<file path="config.mk">
export PLATFORM = ihp-sg13g2
export DESIGN_NAME = can_bit_tx
export DESIGN_NICKNAME = d
export VERILOG_FILES = /design/src/rtl/can_bit_tx.sv
export SDC_FILE = /design/constraint.sdc
export NUM_CORES = 1
export LEC_CHECK = 0
export BUFFER_PORTS_ARGS = -buffer_cell sg13g2_buf_2
export CAP_MARGIN = 20
export CELL_PAD_IN_SITES_DETAIL_PLACEMENT = 1
export CELL_PAD_IN_SITES_GLOBAL_PLACEMENT = 1
export CORE_MARGIN = 20
export CORE_UTILIZATION = 45
export CTS_BUF_LIST = sg13g2_buf_4
export DETAILED_ROUTE_END_ITERATION = 8
export PLACE_DENSITY = 0.89
export RECOVER_POWER = 100
export SYNTH_ARGS = -nofsm -noshare
export SYNTH_HDL_FRONTEND = slang
export SYNTH_SLANG_ARGS = --single-unit
</file>
<file path="constraint.sdc">
create_clock -name sampleclk -period 1.7 [get_ports sampleclk]
set_input_delay 0.17 -clock sampleclk [delete_from_list [all_inputs] [get_ports sampleclk]]
set_output_delay 0.17 -clock sampleclk [all_outputs]
set_load 0.1 [all_outputs]
</file>
<file path="src/rtl/can_bit_tx.sv">
// Bit-level CAN/UART-style serial transmitter with optional stuff-bit insertion
// and sample-point readback for arbitration-loss and bit-error detection.
module can_bit_tx #(
  parameter int COUNTER_WIDTH = 24,
  parameter int DATA_WIDTH    = 64,
  parameter int LEN_WIDTH     = 7
) (
  input  logic                     sampleclk,
  input  logic                     rst,
  input  logic [COUNTER_WIDTH-1:0] count_max,
  input  logic [COUNTER_WIDTH-1:0] sample_pt,
  input  logic                     start,
  input  logic [DATA_WIDTH-1:0]    data,
  input  logic [LEN_WIDTH-1:0]     len,
  input  logic [LEN_WIDTH-1:0]     arb_bits,
  input  logic                     stuff_en,
  input  logic                     rx,
  output logic                     tx,
  output logic                     bit_clk,
  output logic                     busy,
  output logic                     done,
  output logic                     arb_lost,
  output logic                     bit_error
);

  typedef enum logic {
    IDLE,
    SEND
  } state_t;

  state_t                   state;
  logic [COUNTER_WIDTH-1:0] counter;
  logic [2:0]               run;
  logic [DATA_WIDTH-1:0]    shift_reg;
  logic [LEN_WIDTH-1:0]     len_r;
  logic [LEN_WIDTH-1:0]     arb_r;
  logic [LEN_WIDTH-1:0]     sent;
  logic                     stuff_r;

  logic       at_sample;
  logic       at_end;
  logic       in_arb;
  logic       need_stuff;
  logic       last_bit;
  logic       next_bit;
  logic [2:0] next_run;

  // sent counts data bits consumed including the one on the line, so a stuff
  // bit ahead of data bit arb_bits and data bits below arb_bits share one test.
  assign at_sample  = (counter == sample_pt);
  assign at_end     = (counter == count_max);
  assign in_arb     = (sent <= arb_r);
  assign need_stuff = stuff_r && (run == 3'd5);
  assign last_bit   = !need_stuff && (sent == len_r);
  assign next_bit   = need_stuff ? ~tx : shift_reg[DATA_WIDTH-1];
  assign bit_clk    = (state == SEND) && (counter > (count_max >> 1));

  always_comb begin
    next_run = 3'd1;
    if (!need_stuff && (next_bit == tx)) begin
      next_run = (run == 3'd7) ? run : run + 3'd1;
    end
  end

  always_ff @(posedge sampleclk) begin
    if (rst) begin
      state     <= IDLE;
      tx        <= 1'b1;
      busy      <= 1'b0;
      done      <= 1'b0;
      arb_lost  <= 1'b0;
      bit_error <= 1'b0;
      counter   <= '0;
      run       <= '0;
      shift_reg <= '0;
      len_r     <= '0;
      arb_r     <= '0;
      sent      <= '0;
      stuff_r   <= 1'b0;
    end else begin
      done <= 1'b0;
      case (state)
        IDLE: begin
          tx      <= 1'b1;
          busy    <= 1'b0;
          counter <= '0;
          if (start) begin
            len_r     <= len;
            arb_r     <= arb_bits;
            stuff_r   <= stuff_en;
            arb_lost  <= 1'b0;
            bit_error <= 1'b0;
            shift_reg <= data << 1;
            if (len == '0) begin
              done <= 1'b1;
            end else begin
              state <= SEND;
              busy  <= 1'b1;
              tx    <= data[DATA_WIDTH-1];
              run   <= 3'd1;
              sent  <= LEN_WIDTH'(1);
            end
          end
        end
        SEND: begin
          // A readback mismatch aborts the frame before any bit advance.
          if (at_sample && (rx != tx)) begin
            if (tx && !rx && in_arb) begin
              arb_lost <= 1'b1;
            end else begin
              bit_error <= 1'b1;
            end
            state   <= IDLE;
            tx      <= 1'b1;
            busy    <= 1'b0;
            counter <= '0;
          end else if (at_end) begin
            counter <= '0;
            if (last_bit) begin
              state <= IDLE;
              tx    <= 1'b1;
              busy  <= 1'b0;
              done  <= 1'b1;
            end else begin
              tx  <= next_bit;
              run <= next_run;
              if (!need_stuff) begin
                shift_reg <= shift_reg << 1;
                sent      <= sent + LEN_WIDTH'(1);
              end
            end
          end else begin
            counter <= counter + COUNTER_WIDTH'(1);
          end
        end
        default: state <= IDLE;
      endcase
    end
  end

endmodule
</file>
<file path="ihp-sg13g2_excerpts/config.mk">
# Excerpt of ihp-sg13g2/config.mk
# A value set with ?= is a default, which the design's own settings replace.
export DONT_USE_CELLS += \
sg13g2_lgcp_1 \
sg13g2_sighold \
sg13g2_slgcp_1 \
sg13g2_dfrbp_2
export CORE_MARGIN ?= 17.5
export PLACE_DENSITY ?= 0.65
export MIN_ROUTING_LAYER    ?= Metal2
export MAX_ROUTING_LAYER    ?= Metal5
</file>
<file path="ihp-sg13g2_excerpts/tech.lef">
# Excerpt of ihp-sg13g2/lef/sg13g2_tech.lef
LAYER Metal2
  TYPE ROUTING ;
  DIRECTION VERTICAL ;
  PITCH 0.48 ;
  WIDTH 0.20 ;
END Metal2
LAYER Metal3
  TYPE ROUTING ;
  DIRECTION HORIZONTAL ;
  PITCH 0.42 ;
  WIDTH 0.20 ;
END Metal3
LAYER Metal4
  TYPE ROUTING ;
  DIRECTION VERTICAL ;
  PITCH 0.48 ;
  WIDTH 0.20 ;
END Metal4
LAYER Metal5
  TYPE ROUTING ;
  DIRECTION HORIZONTAL ;
  PITCH 0.42 ;
  WIDTH 0.20 ;
END Metal5
# Excerpt of ihp-sg13g2/lef/sg13g2_stdcell.lef
SITE CoreSite
  CLASS CORE ;
  SIZE 0.48 BY 3.78 ;
END CoreSite
</file>
<file path="ihp-sg13g2_excerpts/setRC.tcl">
# Excerpt of ihp-sg13g2/setRC.tcl
# kohm/um and pF/um, for estimates until the routed wires are extracted.
set_layer_rc -layer Metal2 -resistance 2.53519E-03 -capacitance 1.69121E-04
set_layer_rc -layer Metal3 -resistance 1.54329E-03 -capacitance 1.82832E-04
set_layer_rc -layer Metal4 -resistance 6.31424E-04 -capacitance 1.66454E-04
set_layer_rc -layer Metal5 -resistance 6.84051E-04 -capacitance 8.57431E-05
set_wire_rc -signal -resistance 2.07259E-03 -capacitance 1.73072E-04
set_wire_rc -clock -resistance 2.48603E-03 -capacitance 1.44812E-04
</file>
<file path="ihp-sg13g2_excerpts/cells.lib">
/* An excerpt, not the whole library; the values are those that the flow read. It holds, for a
   selection of cell families, the type with the most total area after synthesis. Some cells of the
   worst setup path after synthesis are included. Some of that path's arcs have their delay table,
   with only the index points near the path's slews and loads. Of an arc's conditions, only those
   that set its delay on the path are kept. Further tables are examples, with their first few index
   points only. Other cells, attributes and tables are omitted. */
/* ihp-sg13g2/lib/sg13g2_stdcell_typ_1p20V_25C.lib */
library (sg13g2_stdcell_typ_1p20V_25C) {
  delay_model : table_lookup;
  capacitive_load_unit (1,pf);
  leakage_power_unit : "1pW";
  time_unit : "1ns";
  voltage_unit : "1V";
  input_threshold_pct_fall : 50;
  input_threshold_pct_rise : 50;
  nom_temperature : 25;
  nom_voltage : 1.2;
  output_threshold_pct_fall : 50;
  output_threshold_pct_rise : 50;
  slew_lower_threshold_pct_fall : 20;
  slew_lower_threshold_pct_rise : 20;
  slew_upper_threshold_pct_fall : 80;
  slew_upper_threshold_pct_rise : 80;
  operating_conditions (sg13g2_stdcell_typ_1p20V_25C) {
    process : 1;
    temperature : 25;
    voltage : 1.2;
  }
  power_lut_template (POWER_7x7ds1) {
    variable_1 : input_transition_time;
    variable_2 : total_output_net_capacitance;
  }
  lu_table_template (TIMING_DELAY_7x7ds1) {
    variable_1 : input_net_transition;
    variable_2 : total_output_net_capacitance;
  }
  power_lut_template (passive_POWER_7x1ds1) {
    variable_1 : input_transition_time;
  }
  cell (sg13g2_a221oi_1) {
    area : 14.5152;
    cell_leakage_power : 157.856;
    pin (Y) {
      direction : "output";
      function : "!((A1*A2)+(B1*B2)+C1)";
      timing () {
        related_pin : "B2";
        timing_sense : negative_unate;
        timing_type : combinational;
        when : "(A1 * !A2 * B1 * !C1)";
        cell_fall (TIMING_DELAY_7x7ds1) {
          index_1 ("0.0966, 0.174");
          index_2 ("0.001, 0.0234");
          values ( \
            "0.0800068, 0.18212", \
            "0.100425, 0.214726" \
          );
        }
      }
      internal_power () {
        related_pin : "C1";
        rise_power (POWER_7x7ds1) {
          index_1 ("0.0186, 0.0966, 0.174");
          index_2 ("0.001, 0.0234");
          values ( \
            "0.00379407, 0.00411218", \
            "0.0036482, 0.00386888", \
            "0.00378523, 0.00387392" \
          );
        }
      }
    }
    pin (A1) {
      direction : "input";
      capacitance : 0.00296655;
    }
    pin (A2) {
      direction : "input";
      capacitance : 0.00300247;
    }
    pin (B1) {
      direction : "input";
      capacitance : 0.00292453;
    }
    pin (B2) {
      direction : "input";
      capacitance : 0.00302059;
    }
    pin (C1) {
      direction : "input";
      capacitance : 0.0028559;
    }
  }
  cell (sg13g2_buf_8) {
    area : 23.5872;
    pin (X) {
      direction : "output";
      function : "A";
      timing () {
        related_pin : "A";
        timing_sense : positive_unate;
        timing_type : combinational;
        cell_fall (TIMING_DELAY_7x7ds1) {
          index_1 ("0.0186, 0.0966, 0.174");
          index_2 ("0.001, 0.1872, 0.312");
          values ( \
            "0.0630408, 0.128584, 0.164302", \
            "0.100198, 0.166951, 0.202729", \
            "0.124937, 0.193854, 0.229647" \
          );
        }
      }
    }
    pin (A) {
      direction : "input";
      capacitance : 0.00856578;
    }
  }
  cell (sg13g2_dfrbpq_1) {
    area : 48.9888;
    cell_leakage_power : 510.516;
    pin (Q) {
      direction : "output";
      function : "IQ";
      timing () {
        related_pin : "CLK";
        timing_sense : non_unate;
        timing_type : rising_edge;
        cell_rise (TIMING_DELAY_7x7ds1) {
          index_1 ("0.0186, 0.0966");
          index_2 ("0.0648, 0.108");
          values ( \
            "0.336742, 0.456284", \
            "0.374646, 0.494267" \
          );
        }
      }
    }
    pin (CLK) {
      direction : "input";
      capacitance : 0.00276968;
      internal_power () {
        rise_power (passive_POWER_7x1ds1) {
          index_1 ("0.0186, 0.0966");
          values ( \
            "0.0110468, 0.0106605" \
          );
        }
      }
    }
    pin (D) {
      direction : "input";
      capacitance : 0.00141962;
    }
    pin (RESET_B) {
      direction : "input";
      capacitance : 0.00508666;
    }
    ff (IQ,IQN) {
      clear : "RESET_B'";
      clocked_on : "CLK";
      next_state : "D";
    }
  }
  cell (sg13g2_mux2_1) {
    area : 18.144;
    pin (X) {
      direction : "output";
      function : "(!S*A0)+(S*A1)";
      timing () {
        related_pin : "S";
        timing_sense : negative_unate;
        timing_type : combinational;
        when : "(A0 * !A1)";
        cell_fall (TIMING_DELAY_7x7ds1) {
          index_1 ("0.0186, 0.0966, 0.174");
          index_2 ("0.001, 0.0234");
          values ( \
            "0.138607, 0.204684", \
            "0.171992, 0.237997", \
            "0.193266, 0.259153" \
          );
        }
      }
    }
    pin (A0) {
      direction : "input";
      capacitance : 0.00278055;
    }
    pin (A1) {
      direction : "input";
      capacitance : 0.00288461;
    }
    pin (S) {
      direction : "input";
      capacitance : 0.00505031;
    }
  }
  cell (sg13g2_nand3b_1) {
    area : 12.7008;
    pin (Y) {
      direction : "output";
      function : "!(!A_N*B*C)";
      timing () {
        related_pin : "C";
        timing_sense : negative_unate;
        timing_type : combinational;
        cell_rise (TIMING_DELAY_7x7ds1) {
          index_1 ("0.0186, 0.0966");
          index_2 ("0.001, 0.0234");
          values ( \
            "0.0315096, 0.0961214", \
            "0.0621269, 0.139847" \
          );
        }
      }
    }
    pin (A_N) {
      direction : "input";
      capacitance : 0.00222256;
    }
    pin (B) {
      direction : "input";
      capacitance : 0.00297309;
    }
    pin (C) {
      direction : "input";
      capacitance : 0.00298984;
    }
  }
  cell (sg13g2_nor2b_1) {
    area : 9.072;
    cell_leakage_power : 130.258;
    pin (Y) {
      direction : "output";
      function : "!(A+!B_N)";
    }
    pin (A) {
      direction : "input";
      capacitance : 0.00292348;
    }
    pin (B_N) {
      direction : "input";
      capacitance : 0.00226593;
    }
  }
  cell (sg13g2_nor3_1) {
    area : 9.072;
    pin (Y) {
      direction : "output";
      function : "!(A+B+C)";
      timing () {
        related_pin : "B";
        timing_sense : negative_unate;
        timing_type : combinational;
        cell_rise (TIMING_DELAY_7x7ds1) {
          index_1 ("0.0186, 0.0966");
          index_2 ("0.001, 0.0234");
          values ( \
            "0.0713288, 0.270165", \
            "0.0964829, 0.298894" \
          );
        }
      }
    }
    pin (A) {
      direction : "input";
      capacitance : 0.00301098;
    }
    pin (B) {
      direction : "input";
      capacitance : 0.00302226;
    }
    pin (C) {
      direction : "input";
      capacitance : 0.00289876;
    }
  }
  cell (sg13g2_xnor2_1) {
    area : 14.5152;
    cell_leakage_power : 194.767;
    pin (Y) {
      direction : "output";
      function : "!(A^B)";
    }
    pin (A) {
      direction : "input";
      capacitance : 0.00562179;
    }
    pin (B) {
      direction : "input";
      capacitance : 0.00508831;
    }
  }
  cell (sg13g2_xor2_1) {
    area : 14.5152;
    pin (X) {
      direction : "output";
      function : "(A^B)";
      timing () {
        related_pin : "A";
        timing_sense : positive_unate;
        timing_type : combinational;
        when : "!B";
        cell_rise (TIMING_DELAY_7x7ds1) {
          index_1 ("0.0186, 0.0966, 0.174");
          index_2 ("0.001, 0.0234, 0.039");
          values ( \
            "0.0718354, 0.20564, 0.296091", \
            "0.108702, 0.241829, 0.332504", \
            "0.133612, 0.266107, 0.356604" \
          );
        }
      }
    }
    pin (A) {
      direction : "input";
      capacitance : 0.00574527;
    }
    pin (B) {
      direction : "input";
      capacitance : 0.00513561;
    }
  }
}
</file>
Yosys cells after proc, flatten, opt, wreduce, memory -nomap -nowiden
Cells that the tools add are included.
{"block": "classes", "add_sub_neg": 3, "order_cmp": 2, "eq_ne": 19, "muxes": 54, "bitwise_logic": 2, "n_reduce_logical": 17}
{"cell": "$mux W64", "count": 5}
{"cell": "$pmux W64 S2", "count": 1}
{"cell": "$eq A24 B24 Y1", "count": 2}
{"cell": "$mux W24", "count": 2}
{"cell": "$pmux W24 S2", "count": 1}
{"cell": "$mux W7", "count": 6}
{"cell": "$add A24 B1 Y24 const B", "count": 1}
{"cell": "$gt A24 B23 Y1", "count": 1}
{"cell": "$mux W1", "count": 24}
{"cell": "$mux W3", "count": 7}
{"cell": "$pmux W7 S2", "count": 1}
{"cell": "$ne A2 B2 Y1 const B", "count": 6}
{"cell": "$pmux W1 S2", "count": 6}
{"cell": "$reduce_and A6 Y1", "count": 2}
{"cell": "$add A7 B1 Y7 const B", "count": 1}
{"cell": "$eq A7 B7 Y1", "count": 1}
{"cell": "$le A7 B7 Y1", "count": 1}
{"cell": "$logic_and A1 B1 Y1", "count": 7}
{"cell": "$logic_not A7 Y1", "count": 1}
{"cell": "$eq A3 B3 Y1 const B", "count": 2}
{"cell": "$ne A2 B1 Y1 const B", "count": 3}
{"cell": "$ne A3 B1 Y1 const B", "count": 2}
{"cell": "$pmux W3 S2", "count": 1}
{"cell": "$reduce_and A3 Y1", "count": 2}
{"cell": "other kinds (8)", "count": 11}
{"block": "word_totals", "reg_bits": 119, "inputBits": 131, "out_inout_bits": 6, "elab_cells": 110}

Depth between registers and ports, before layout
{"block": "depth", "word_depth": 10, "ltp_mapped": 11, "mapped_depth_nobuf": 7}

Least setup slack after synthesis
Ideal clock, no wire load.
{"block": "synth_timing", "path_type": "register to register", "start": "register tx", "end": "register sent[1]", "setup_time_ps": 122, "arrival_ps": 1615, "required_ps": 1578, "setup_slack_ps": -37, "path_stages_with_launch": 11, "n_path_buf": 3, "cell_sequence": "dfrbpq_1 buf_2 xor2_1 nand4_1 nor3_1 a221oi_1 buf_4 a21o_1 buf_8 nand3b_1 mux2_1"}
{"block": "synth_via", "elab_chain_cells": 4}
{"item": "start: declaration", "line": "18", "text": "output logic tx,"}
{"item": "start signal: assignment", "line": "99", "text": "tx <= data[DATA_WIDTH-1];"}
{"item": "start signal: assignment", "line": "125", "text": "tx <= next_bit;"}
{"item": "$ne A1 B1 Y1", "line": "107", "text": "if (at_sample && (rx != tx)) begin"}
{"item": "$logic_and A1 B1 Y1", "line": "107"}
{"item": "$ne A2 B2 Y1 (no line)"}
{"item": "$reduce_and A6 Y1 (no line)"}
{"item": "end signal: assignment", "line": "129", "text": "sent <= sent + LEN_WIDTH'(1);"}
{"item": "end: declaration", "line": "37", "text": "logic [LEN_WIDTH-1:0] sent;"}
No other way between the ends.
A chain may end at the register's enable or synchronous reset.

Worst setup path in the final report
{"block": "layout_timing", "start": "register counter[19]", "end": "register shift_reg[10]"}
{"block": "layout_via", "elab_chain_cells": 4}
{"item": "start: declaration", "line": "32", "text": "logic [COUNTER_WIDTH-1:0] counter;"}
{"item": "start signal: assignment", "line": "133", "text": "counter <= counter + COUNTER_WIDTH'(1);"}
{"item": "$eq A24 B24 Y1", "line": "50", "text": "assign at_sample = (counter == sample_pt);"}
{"item": "$logic_and A1 B1 Y1", "line": "107"}
{"item": "$ne A2 B2 Y1 (no line)"}
{"item": "$reduce_and A5 Y1 (no line) *"}
{"item": "end signal: assignment", "line": "93", "text": "shift_reg <= data << 1;"}
{"item": "end signal: assignment", "line": "128", "text": "shift_reg <= shift_reg << 1;"}
{"item": "end: declaration", "line": "34", "text": "logic [DATA_WIDTH-1:0] shift_reg;"}
Every way passes the cells marked *; elsewhere a longest branch is shown, timed or not.

Cells and area after synthesis, for the excerpt's cell types
{"lib_cell": "dfrbpq_1", "count": 118, "total_area_um2": 5780.7}
{"lib_cell": "a221oi_1", "count": 71, "total_area_um2": 1030.6}
{"lib_cell": "nor2b_1", "count": 81, "total_area_um2": 734.8}
{"lib_cell": "xnor2_1", "count": 47, "total_area_um2": 682.2}
{"lib_cell": "xor2_1", "count": 46, "total_area_um2": 667.7}
{"lib_cell": "nor3_1", "count": 71, "total_area_um2": 644.1}
{"lib_cell": "buf_8", "count": 20, "total_area_um2": 471.7}
{"lib_cell": "nand3b_1", "count": 6, "total_area_um2": 76.2}
{"lib_cell": "mux2_1", "count": 2, "total_area_um2": 36.3}
{"lib_cell": "types not in the excerpt (26)", "count": 419, "total_area_um2": 3616.0}
{"lib_cell": "total", "count": 881, "total_area_um2": 13740.3}

Worst setup path after synthesis, arc by arc
Ideal clock, no wire load.
{"block": "synth_path_start", "path_type": "register to register", "launch_clk_at_ns": 0.0000}
{"lib_cell": "dfrbpq_1", "pins": "CLK->Q", "edges": "rise->rise", "input_slew_ns": 0.0000, "output_load_pF": 0.1027, "arc_delay_ns": 0.4325, "t_out_ns": 0.4325}
{"lib_cell": "buf_2", "pins": "A->X", "edges": "rise->rise", "input_slew_ns": 0.4209, "output_load_pF": 0.0225, "arc_delay_ns": 0.2044, "t_out_ns": 0.6368}
{"lib_cell": "xor2_1", "pins": "A->X", "edges": "rise->rise", "input_slew_ns": 0.0692, "output_load_pF": 0.0029, "arc_delay_ns": 0.1070, "t_out_ns": 0.7439}
{"lib_cell": "nand4_1", "pins": "A->Y", "edges": "rise->fall", "input_slew_ns": 0.0557, "output_load_pF": 0.0030, "arc_delay_ns": 0.0861, "t_out_ns": 0.8300}
{"lib_cell": "nor3_1", "pins": "B->Y", "edges": "fall->rise", "input_slew_ns": 0.0772, "output_load_pF": 0.0085, "arc_delay_ns": 0.1578, "t_out_ns": 0.9878}
{"lib_cell": "a221oi_1", "pins": "B2->Y", "edges": "rise->fall", "input_slew_ns": 0.1501, "output_load_pF": 0.0036, "arc_delay_ns": 0.1067, "t_out_ns": 1.0945}
{"lib_cell": "buf_4", "pins": "A->X", "edges": "fall->fall", "input_slew_ns": 0.0798, "output_load_pF": 0.0174, "arc_delay_ns": 0.1034, "t_out_ns": 1.1978}
{"lib_cell": "a21o_1", "pins": "A1->X", "edges": "fall->fall", "input_slew_ns": 0.0303, "output_load_pF": 0.0084, "arc_delay_ns": 0.1176, "t_out_ns": 1.3155}
{"lib_cell": "buf_8", "pins": "A->X", "edges": "fall->fall", "input_slew_ns": 0.0438, "output_load_pF": 0.0591, "arc_delay_ns": 0.0956, "t_out_ns": 1.4111}
{"lib_cell": "nand3b_1", "pins": "C->Y", "edges": "fall->rise", "input_slew_ns": 0.0381, "output_load_pF": 0.0051, "arc_delay_ns": 0.0516, "t_out_ns": 1.4627}
{"lib_cell": "mux2_1", "pins": "S->X", "edges": "rise->fall", "input_slew_ns": 0.0478, "output_load_pF": 0.0014, "arc_delay_ns": 0.1524, "t_out_ns": 1.6150}
{"block": "synth_capture", "arrival_ns": 1.6150, "required_ns": 1.5783, "setup_slack_ns": -0.0367}

==> impl_metrics.py <==
metrics = {
    "worst_setup_path": {
        "register_to_register_setup_slack_ps": -160,
        "worstSetupEndpointType": "register",
        "cp.arrival_ps": 2120,
        "cp_max_fo": 8,
        "cp_cell_sequence": "buf_1 -> xor2_1 -> nor4_1 -> nand4_1 -> buf_2 -> buf_1 -> nor2_2 -> nand2_2 -> buf_2 -> buf_4 -> a221oi_1 -> nor3_1",
        "worst_stage_delay_on_the_critical_path_ps": 220,
        "timing.critical_path.slowest_stage_cell": "sg13g2_nand4_1",
        "timing.setup.critical_path_class": "reg2reg",
        "critPathLaunchType": "register",
        "worst_ep_required_time_ps": 1960,
    },
    "synthesis": {
        "synth_ff_type": "sg13g2_dfrbpq_1",
        "synth_top_cell_area_share": 0.421,
        "number_of_library_cell_types_mapped_by_synthesis": 35,
        "largest_cells_by_area_after_synthesis": "sg13g2_dfrbpq_1 42%, sg13g2_a221oi_1 7.5%, sg13g2_nor2b_1 5.3%",
        "syn_area_um2": 13700,
        "synth.ff_latch_count": 118,
        "gate_count_after_technology_mapping": 881,
        "syn_area_per_cell_um2": 15.6,
        "fraction_of_the_yosys_area_taken_by_sequential_cells": 0.421,
        "synth.largest_area_cell": "sg13g2_dfrbpq_1",
        "yosysWarningCount": 1,
    },
    "cts": {
        "htree_num_levels": 5,
        "tritoncts": "built",
        "cts-root-to-sink-buffers": 3,
        "cts_sinks": 118,
        "cts_made_buffers": 49,
        "clkSlewWorstSetupHoldPaths_ps": 40,
        "cts_root_buf": "sg13g2_buf_4",
        "insertion_delay_ps": 380,
    },
    "cells_and_area": {
        "share_of_final_layout_standard_cells_stronger_than_drive_strength_1": 0.211,
        "final_area_um2": 17600,
        "layoutNonFillerInstCount": 1296,
        "finish.utilization": 0.595,
        "fin_nets": 1418,
        "max_ffs_per_register": 63,
        "diodes": 0,
        "area_growth_pct": 28.4,
    },
    "die": {
        "core_um2": 29600,
        "die_ar_um2": 46100,
        "dieWidth_um": 215,
        "total_number_of_placement_rows": 45,
        "tapCellCount": 0,
        "initial_core_util": 0.464,
        "floorplan.die.height_um": 215,
        "pin_count": 137,
    },
    "pwr": {
        "power.static_leakage_nw": 698,
        "ir_drop_mv": 9.01,
        "p_per_area_nw_per_um2": 391,
        "fin_total_pwr_mw": 6.90,
    },
    "routing": {
        "final_antenna_net_count": 0,
        "drt_first_pass_iters": 5,
        "detail_route.drc_violations": 0,
        "detail_route.wirelength_mm": 35.8,
        "routedWlPerCell_um": 27.7,
        "drt-initial-drc-count": 436,
        "num_vias": 7552,
        "via_per_inst": 5.83,
    },
    "place": {
        "dpl_worst_slack_ps": -135,
        "placement.cell_area_um2": 16000,
        "placed_cells": 1194,
        "gp_congestion": 0.529,
        "portBuffers": 136,
        "hpwlAfterDp_mm": 26.6,
    },
    "run_status": {
        "run_status": "complete, but fails checks",
        "failing_checks": "max-fanout violations, negative setup slack",
    },
    "grt": {
        "metal4_track_utilization_from_global_routing": 0.000870,
        "grt_first_pass_wirelength_mm": 53.2,
        "grt-busiest-layer": "Metal2",
        "number_of_global_route_vias_before_repair": 7708,
        "grtUsagemetal2": 0.268,
        "total_overflow_reported_by_the_global_router": 0,
        "antenna_found_initial": 0,
        "grtUsageTotal": 0.0992,
        "global_routing_metal3_resource_utilization": 0.143,
        "grt_start_max_net_pins": 17,
    },
    "sta": {
        "fin_setup_tns_ps": -9410,
        "final_critical_path_setup_slack_ps": -162,
        "timing_worst_slew_pin_value_ps": 458,
        "slew_headroom": 0.818,
        "min_period_over_period": 1.10,
        "finalSetupViolCount": 99,
        "count_of_final_hold_check_violations": 0,
        "finalWorstPathRequiredPeriod_ps": 1860,
        "highest_achievable_clock_rate_mhz": 537,
        "grt_setup_unrepaired": "yes",
        "holdWs_ps": 45.5,
        "layout_skew_ps": 8.47,
        "finalMaxSlewViolations": 0,
        "max_fanout_violation_count": 1,
    },
    "hold_path": {
        "class_of_the_tightest_hold_or_removal_check": "in2reg",
    },
    "flow_run": {
        "cap_violations": 0,
    },
}
==> power by group <==
group	total (mW)	internal, mW	switching [mW]
clock	1.89	1.07	0.822
sequential	4.06	3.99	0.0752
combinational	0.950	0.418	0.531
==> worst max-delay path: cells and delay by family (launching register included) <==
family / cells / cell delay, ps
AOI/OAI and AO/OA: 1 / 180
xor gates and xnor gates: 1 / 130
buffers and inverters: 5 / 540
DFF: 1 / 190
and+or+nand+nor: 5 / 680
==> placed cells by master (no fill, tap or decap), types with 40 or more instances in the layout <==
cell             netlist  routed
sg13g2_a221oi_1       71      71
sg13g2_buf_1          40     126
sg13g2_buf_2          11     152
sg13g2_buf_4          18      60
sg13g2_dfrbpq_1      118     106
sg13g2_inv_1          29      40
sg13g2_nand2_1        54      53
sg13g2_nor2_1         97      91
sg13g2_nor2b_1        81      80
sg13g2_nor3_1         71      67
sg13g2_tiehi           1     118
sg13g2_xnor2_1        47      47
sg13g2_xor2_1         46      46
==> cell families (layout without fill, tap and decap cells) <==
| family | count (synthesis) | in the layout | synth area share |
|---|---|---|---|
| simple gates | 411 | 411 | 0.264 |
| compound gates | 138 | 138 | 0.121 |
| flops | 118 | 118 | 0.421 |
| buf+inv | 118 | 416 | 0.0932 |
| xor+xnor | 93 | 93 | 0.0982 |
| mux | 2 | 2 | 0.00264 |
| other cells | 1 | 118 | 0.000528 |
==> synth_stat cells (4+ instances only) <==
cell and instances:
sg13g2_a21o_1 4, sg13g2_a21oi_1 40, sg13g2_a221oi_1 71, sg13g2_and2_1 9
sg13g2_buf_1 40, sg13g2_buf_2 11, sg13g2_buf_4 18, sg13g2_buf_8 20
sg13g2_dfrbpq_1 118, sg13g2_inv_1 29, sg13g2_nand2_1 54, sg13g2_nand2b_1 26
sg13g2_nand3_1 14, sg13g2_nand3b_1 6, sg13g2_nand4_1 18, sg13g2_nor2_1 97
sg13g2_nor2b_1 81, sg13g2_nor3_1 71, sg13g2_nor4_1 15, sg13g2_o21ai_1 19
sg13g2_or2_1 4, sg13g2_or3_1 5, sg13g2_xnor2_1 47, sg13g2_xor2_1 46
==> layout make-up <==
class,count,area [um2]
fillers,2093,12000
repair buffers,327,3220
multi-input cells,644,6830
flip-flops and latches,118,5800
tie cells,118,856
clock buffers,49,711
clock inverters,11,59.9
inverters,29,158
==> routing by layer <==
layer	part of all wire	wire length, um
Metal2	0.57	20500
Metal3	0.39	14000
Metal4	0.036	1300
Metal5	0	0
==> final timing paths <==
check	cells after the start	endpoint	startpoint
max	12	shift_reg[10]	counter[19]
min	4	shift_reg[41]	data[40]
max reg2reg	12	shift_reg[10]	counter[19]
min reg2reg	2	shift_reg[1]	shift_reg[1]
==> timing repair <==
item,4_1_cts,5_1_grt
resized for setup,39,31
hold buffers,18,3
pin swaps,15,13
endpoints found under the setup margin,94,97
hold endpoints to repair,19,3
setup buffers,9,13
Power figures use the tool's default switching activity.
